===== src/rtl/fact_ctrl.sv =====
// fact_ctrl: start/done sequencer for the factorial datapath.
// Loads the operand into the external down-counter, then repeatedly
// multiplies the running product by the counter value using a serial
// shift-add multiplier, decrementing the counter between passes.
// The product is truncated to OUT_SIZE bits after every multiply, and a
// sticky flag records whether any of those multiplies lost high bits.
module fact_ctrl #(
    parameter int SIZE     = 8,
    parameter int OUT_SIZE = 32
) (
    input  logic                clk,
    input  logic                rst,
    input  logic                start,
    input  logic [SIZE-1:0]     n,
    input  logic [SIZE-1:0]     cnt_q,
    output logic                cnt_en,
    output logic                cnt_load,
    output logic [SIZE-1:0]     cnt_d,
    output logic                busy,
    output logic                done,
    output logic [OUT_SIZE-1:0] result,
    output logic                ovf
);

    // Accumulator holds a full OUT_SIZE x SIZE product.
    localparam int ACC_W = OUT_SIZE + SIZE;
    // Bit index must reach SIZE-1.
    localparam int IDX_W = $clog2(SIZE) + 1;

    typedef enum logic [2:0] {
        IDLE,
        LOAD,
        CHECK,
        MUL,
        DEC,
        DONE
    } state_t;

    state_t state_q;
    state_t state_d;

    // Control registers (reset)
    logic [SIZE-1:0]     n_q;
    logic [OUT_SIZE-1:0] result_q;
    logic                ovf_q;

    // Multiplier datapath registers (always initialised in CHECK, no reset)
    logic [OUT_SIZE-1:0] mcand_q;
    logic [SIZE-1:0]     mplier_q;
    logic [ACC_W-1:0]    acc_q;
    logic [IDX_W-1:0]    idx_q;

    logic [ACC_W-1:0]    addend;
    logic [ACC_W-1:0]    acc_sum;
    logic                mul_last;
    logic                cnt_le1;

    // Low OUT_SIZE bits of a full product: the value carried to the next step.
    function automatic logic [OUT_SIZE-1:0] trunc_prod(input logic [ACC_W-1:0] p);
        return p[OUT_SIZE-1:0];
    endfunction

    // True when a full product has bits above OUT_SIZE that truncation drops.
    function automatic logic prod_ovf(input logic [ACC_W-1:0] p);
        return |p[ACC_W-1:OUT_SIZE];
    endfunction

    // Partial-product add for the current multiplier bit; on the last bit
    // this sum is the complete product.
    always_comb begin
        addend   = mplier_q[0] ? (ACC_W'(mcand_q) << idx_q) : '0;
        acc_sum  = acc_q + addend;
        mul_last = (idx_q == IDX_W'(SIZE - 1));
        cnt_le1  = (cnt_q <= SIZE'(1));
    end

    // State register; reset returns to IDLE immediately.
    always_ff @(posedge clk or posedge rst) begin
        if (rst) begin
            state_q <= IDLE;
        end else begin
            state_q <= state_d;
        end
    end

    // Next-state logic and state-decoded control outputs.
    always_comb begin
        state_d  = state_q;
        cnt_en   = 1'b0;
        cnt_load = 1'b0;
        busy     = 1'b1;
        done     = 1'b0;
        case (state_q)
            IDLE: begin
                busy = 1'b0;
                if (start) begin
                    state_d = LOAD;
                end
            end
            LOAD: begin
                cnt_en   = 1'b1;
                cnt_load = 1'b1;
                state_d  = CHECK;
            end
            CHECK: begin
                state_d = cnt_le1 ? DONE : MUL;
            end
            MUL: begin
                if (mul_last) begin
                    state_d = DEC;
                end
            end
            DEC: begin
                cnt_en  = 1'b1;
                state_d = CHECK;
            end
            DONE: begin
                done    = 1'b1;
                state_d = IDLE;
            end
            default: begin
                busy    = 1'b0;
                state_d = IDLE;
            end
        endcase
    end

    // Operand capture, running product and sticky overflow.
    always_ff @(posedge clk or posedge rst) begin
        if (rst) begin
            n_q      <= '0;
            result_q <= '0;
            ovf_q    <= 1'b0;
        end else begin
            case (state_q)
                IDLE: begin
                    if (start) begin
                        n_q <= n;
                    end
                end
                LOAD: begin
                    result_q <= OUT_SIZE'(1);
                    ovf_q    <= 1'b0;
                end
                MUL: begin
                    if (mul_last) begin
                        result_q <= trunc_prod(acc_sum);
                        ovf_q    <= ovf_q | prod_ovf(acc_sum);
                    end
                end
                default: begin
                end
            endcase
        end
    end

    // Serial shift-add multiplier: result x cnt_q, one multiplier bit per cycle.
    always_ff @(posedge clk) begin
        case (state_q)
            CHECK: begin
                mcand_q  <= result_q;
                mplier_q <= cnt_q;
                acc_q    <= '0;
                idx_q    <= '0;
            end
            MUL: begin
                acc_q    <= acc_sum;
                mplier_q <= mplier_q >> 1;
                idx_q    <= idx_q + IDX_W'(1);
            end
            default: begin
            end
        endcase
    end

    assign cnt_d  = n_q;
    assign result = result_q;
    assign ovf    = ovf_q;

endmodule


===== config.mk =====
export PLATFORM = asap7
export DESIGN_NAME = fact_ctrl
export DESIGN_NICKNAME = d
export VERILOG_FILES = /design/src/rtl/fact_ctrl.sv
export SDC_FILE = /design/constraint.sdc
export NUM_CORES = 1
export LEC_CHECK = 0
export ABC_AREA = 1
export BUFFER_PORTS_ARGS = -buffer_cell BUFx2_ASAP7_75t_R
export CAP_MARGIN = 20
export CORE_MARGIN = 1.2
export CORE_UTILIZATION = 55
export CORNER = TC
export DETAILED_ROUTE_END_ITERATION = 10
export PLACE_DENSITY = 0.74
export SKIP_LAST_GASP = 1
export SLEW_MARGIN = 20
export SYNTH_ARGS = -nofsm -noshare
export SYNTH_HDL_FRONTEND = slang
export SYNTH_SLANG_ARGS = --single-unit

===== constraint.sdc =====
# times in ps, capacitances in fF
create_clock -name clk -period 644 [get_ports clk]
set_clock_uncertainty 20 [all_clocks]
set_input_delay 128.8 -clock clk [delete_from_list [all_inputs] [get_ports clk]]
set_output_delay 128.8 -clock clk [all_outputs]
set_load 2 [all_outputs]

Word level (Yosys, flattened, before mapping)
Cells that the tools add are included.
- flip-flop bits (word level): 128
- bits of input ports: 19
- word-level logic and storage cells: 46
- output and inout port bits: 45
- shift-type cells: 1
- reductions and logical operators: 9
- add/sub/neg operators: 2
- muxes and demuxes: 16
- equal/unequal tests: 8
- bitwise gates (word level): 1
- order comparisons: 1
- operator list (cell ; count):
    $pmux 40 s2 ; 1
    $pmux 32 s2 ; 1
    $add 40x40->40 ; 1
    $mux 40 ; 1
    $shl 32x4->40 ; 1
    $mux 32 ; 1
    $pmux 8 s2 ; 1
    $pmux 3 s4 ; 1
    $mux 3 ; 3
    $le 8x1->1 const B ; 1
    $pmux 4 s2 ; 1
    $reduce_or 8->1 ; 1
    $eq 3x2->1 const B ; 2
    $eq 3x3->1 const B ; 2
    $reduce_and 2->1 ; 3
    $mux 1 ; 5
    $reduce_or 5->1 ; 1
    $add 4x1->4 const B ; 1
    $eq 4x3->1 const B ; 1
    $ne 2x2->1 const B ; 2
    $reduce_bool 2->1 ; 2
    $eq 3x1->1 const B ; 1
    $logic_not 3->1 ; 1
    $pmux 1 s2 ; 1
    2 further kinds ; 2

Longest topological paths before layout
- word-level depth: 7
- depth in mapped cells: 23
- depth with buffers taken out: 21

Least setup slack after synthesis
Ideal clock, no wire load.
- kind: register -> register
- from: reg idx_q[0]
- to: reg ovf_q, in the netlist ovf
- data required time: 600.9 ps
- path slack: 158.1 ps
- arrival: 442.8 ps
- cell stages (with the launch flop): 24
- path through: DFFHQNx1 BUFx12f INVx11 BUFx12f NOR2x2 OAI21x1 AOI21x1 OAI21x1 INVx1 OAI21x1 NAND2x2 NOR2x2 NAND2x2 NOR2x1 INVx1 NOR2x2 INVx2 AOI21x1 OAI21x1 NAND2x1 NOR2x1 NAND2x1 NOR2x1 OAI21x1
- longest elaborated chain between the ends: 7
- elaborated cells on any way between the ends: 10
- classes of those cells: add/sub (1); eq/ne (2); shift (1); mux (3); bitwise (1); reduce/logical (2)
- RTL lines (element ; line ; RTL):
    from (decl) ; 51 ; logic [IDX_W-1:0] idx_q;
    from (signal assigned) ; 169 ; idx_q <= idx_q + IDX_W'(1);
    $shl 32x4->40 ; 71 ; addend = mplier_q[0] ? (ACC_W'(mcand_q) << idx_q) : '0;
    $mux 40 ; 71 ;
    $add 40x40->40 ; 72 ; acc_sum = acc_q + addend;
    $reduce_or 8->1 ; 65 ; return |p[ACC_W-1:OUT_SIZE];
    $or 1x1->1 ; 148 ; ovf_q <= ovf_q | prod_ovf(acc_sum);
    $mux 1 ; 146 ; if (mul_last) begin
    $pmux 1 s2 ; 135 ; case (state_q)
    to (signal assigned) ; 148 ;
    to (decl) ; 45 ; logic ovf_q;
Several ways; a longest one is shown, not always the timed one. The select of a mux whose other input is x is not followed.
A chain may end at the register's enable or synchronous reset.

Final worst setup path
- from: reg idx_q[0]
- to: reg result_q[29], in the netlist result[29]
- longest elaborated chain between the ends: 5
- elaborated cells on any way between the ends: 8
- classes of those cells: add/sub (1); eq/ne (2); shift (1); mux (3); reduce/logical (1)
- RTL lines (element ; line ; RTL):
    $shl 32x4->40 ; 71 ;
    $mux 40 ; 71 ;
    $add 40x40->40 ; 72 ;
    $mux 32 ; 146 ;
    $pmux 32 s2 ; 135 ;
    to (signal assigned) ; 147 ; result_q <= trunc_prod(acc_sum);
    to (decl) ; 44 ; logic [OUT_SIZE-1:0] result_q;
Several ways; a longest one is shown, not always the timed one. The select of a mux whose other input is x is not followed.

==> results by group <==
Timing
  – Final slew viol count: 0
  – Final hold slack: 27.9 ps
  – Setup Viol. Count Final: 0
  – Setup TNS: 0 ps
  – Min Tclk post-route: 615 ps
  – Max Fclk: 1630 MHz
  – Worst slew margin: 42.2%
  – Worst-Margin Slew: 185 ps
  – RSZ-0062 raised after global routing: no
  – Final worst setup slack: 29.2 ps
  – Final hold vios: 0
  – Final period util: 95.5%

Placed design
  – Post-Place Worst Slack: 51.7 ps
  – Dpl hpwl: 3.93 mm
  – I/O Buffers: 63
  – GPL Wtd Cong: 0.627
  – Placed Area: 205 um^2
  – Dpl cells: 1,935

Global route
  – Vias in the first global route: 13,374
  – Largest net degree at the start of global routing: 45
  – First-pass GRT wire length: 7.23 mm
  – GRT Util Overall: 12.5%
  – Congestion Overflow GR: 0

Run
  – Maxcap violations: 0

Critical path
  – Worst path arrival time: 658 ps
  – Setup crit start kind: flip-flop
  – Crit-path max cell delay: 81 ps
  – WS Path Type: flip-flop to flip-flop
  – Req. time, crit path: 687 ps
  – CP Buf/Inv Count: 4
  – Crit path max fanout: 39
  – Crit-path cells: BUFx6f > NOR2x1 > INVx1 > AOI21x1 > NAND2x2 > INVx2 > OAI21x1 > XOR2x2 > NAND2x2 > NOR2x1 > NAND3x1 > INVx1 > OAI21x1 > NAND2x1 > AOI21x1 > OAI21x1 > AO21x1 > AOI21x1
  – Endpoint class of the critical path: flip-flop
  – Crit-path slowest cell: DFFHQNx3
  – CP top delay family: simple AND/OR/NAND/NOR gates

Route
  – Via count: 14,920
  – Final Routed Wirelength: 4.72 mm
  – DRT M2 WL: 1.68 mm
  – DR pass1 iterations: 4
  – M3 wire length: 2.47 mm
  – WL per Instance: 2.40 um
  – Vias per cell: 7.59
  – Starting DRT DRC Count: 284
  – Post-DRT Antenna Nets: 0
  – Top sig layer: M6
  – M4 wire length: 448 um
  – Residual DRC count: 0

Power
  – Worst VDD drop: 3660 uV
  – Leakage: 191 nW
  – Pwr/cell area: 5660 nW/um^2

Synth
  – Post-synthesis compound-gate area fraction: 36.3%
  – Post-synthesis sequential area ratio: 20.6%
  – Post-Syn Area per Cell: 0.115 um^2
  – Async S/R FF share, synth: 34.4%
  – Most instantiated library cell after synthesis: OAI21x1
  – Post-synthesis cell area: 200 um^2
  – Share of Yosys cell area claimed by the top area cell type: 17.6%
  – Largest area contributor in the netlist: OAI21x1
  – Adder-cell share of the synthesized area: 0.131%
  – Most instantiated cells after synthesis: OAI21x1, INVx1, AOI21x1
  – Ys Warns: 1
  – XOR/XNOR share of the synthesized area: 3.14%
  – Yosys reg bits: 128
  – Synth area leaders: OAI21x1, DFFHQNx1, AOI21x1
  – Synth unique cells: 42
  – Ys flop type: DFFHQNx1
  – Largest family of logic cells by synthesized area: compound AO/OA/AOI/OAI gates
  – Post-Syn Instances: 1,731
  – Simple-gate area share of the yosys netlist: 29.3%

Clock tree
  – Clock root cell: BUFx4
  – Worst-Skew Late Latency: 89 ps
  – Count of hold-fix buffers inserted at cts: 0
  – CTS resizes: 0
  – Clock sink total: 128
  – CTS max path bufs: 2
  – H-tree Lvls: 4
  – CTS tree: built
  – Post-CTS Setup Inserts: 0
  – CTS buffer count: 17
  – Clock slew at reported path FFs: 18 ps

Status
  – Run status: completed

Floorplanning
  – Die width: 21.5 um
  – Die ar.: 461 um^2
  – FP Rows: 70
  – Core footprint: 359 um^2
  – Initial Util: 55.6%
  – Die Span Y: 21.5 um
  – Num ports: 64

Layout
  – Share of cells above drive strength 1: 17.1%
  – Fin cells: 1,967
  – Antenna fix cells: 0
  – Area Growth Syn to Fin: 5.43%
  – Final #Nets: 1,833
  – Design area: 211 um^2

Min path
  – Hold Path Class: primary input to asynchronous set/reset pin
-- cell families after synthesis --
group	Yosys count
xor+xnor	39
simple gates	560
flops	128
fa+ha+maj	2
other cells	1
buf+inv	356
compound gates	645
-- final cells by class --
| cell class | instances | area [um^2] |
|---|---|---|
| Fill cell | 1946 | 148 |
| Multi-Input combinational cell | 1246 | 138 |
| Sequential cell | 128 | 41.2 |
| Inverter | 290 | 13.3 |
| Timing Repair Buffer | 87 | 7.10 |
| Tap cell | 140 | 4.08 |
| Clock buffer | 19 | 3.78 |
| Tie cell | 44 | 1.92 |
| Clock inverter | 13 | 1.66 |
-- per-layer routing --
layer	vias up	global-route usage, %
M1	5738	-
M2	8230	28.0
M3	855	26.8
M4	95	2.80
M5	2	2.48
M6	0	0
M7	-	0
-- sequential cells by signal, indices dropped and copies added (netlist names) --
name / count
acc_q: 40
cnt_d: 8
idx_q: 4
mcand_q: 32
mplier_q: 8
ovf: 1
result: 32
state_q: 3
-- stage by stage --
step / power, W / util, %
after floorplan: 0.000905 / -
after global placement: 0.000936 / 57.2
after detailed placement: 0.000942 / 57.2
after CTS: 0.00119 / 58.7
after global routing: 0.00123 / 58.7
final: 0.00119 / 58.7
-- report_power, final --
group | switching, W | internal [W]
clock | 0.000119 | 0.000133
sequential | 0.0000420 | 0.000282
combinational | 0.000457 | 0.000161
total | 0.000617 | 0.000576
-- worst paths after layout --
| check | start | to | slack (ps) | depth (start not counted) |
|---|---|---|---|---|
| worst max-delay path | idx_q[0] | result[29] | 29 | 18 |
| worst min-delay path | rst | result[1] | 28 | 2 |
| worst max register to register | idx_q[0] | result[29] | 29 | 18 |
| worst min register to register | acc_q[15] | acc_q[15] | 38 | 1 |
| max in group asynchronous | rst | result[27] | 465 | 3 |
| min in group clk | acc_q[15] | acc_q[15] | 38 | 1 |
-- placed cells by master, fill, tap and decap left out, types with 24 or more instances in the layout --
cell type / n
XOR2x2: 34
NAND2x1: 177
DFFASRHQNx1: 44
AOI21x1: 207
OAI21x1: 301
NOR2x2: 47
INVx1: 261
NAND3x1: 53
NOR2x1: 198
AO21x1: 96
INVx2: 24
BUFx2: 63
NAND2x2: 38
DFFHQNx1: 81
TIEHIx1: 44
Note: power is estimated with default switching activity, not from simulation.
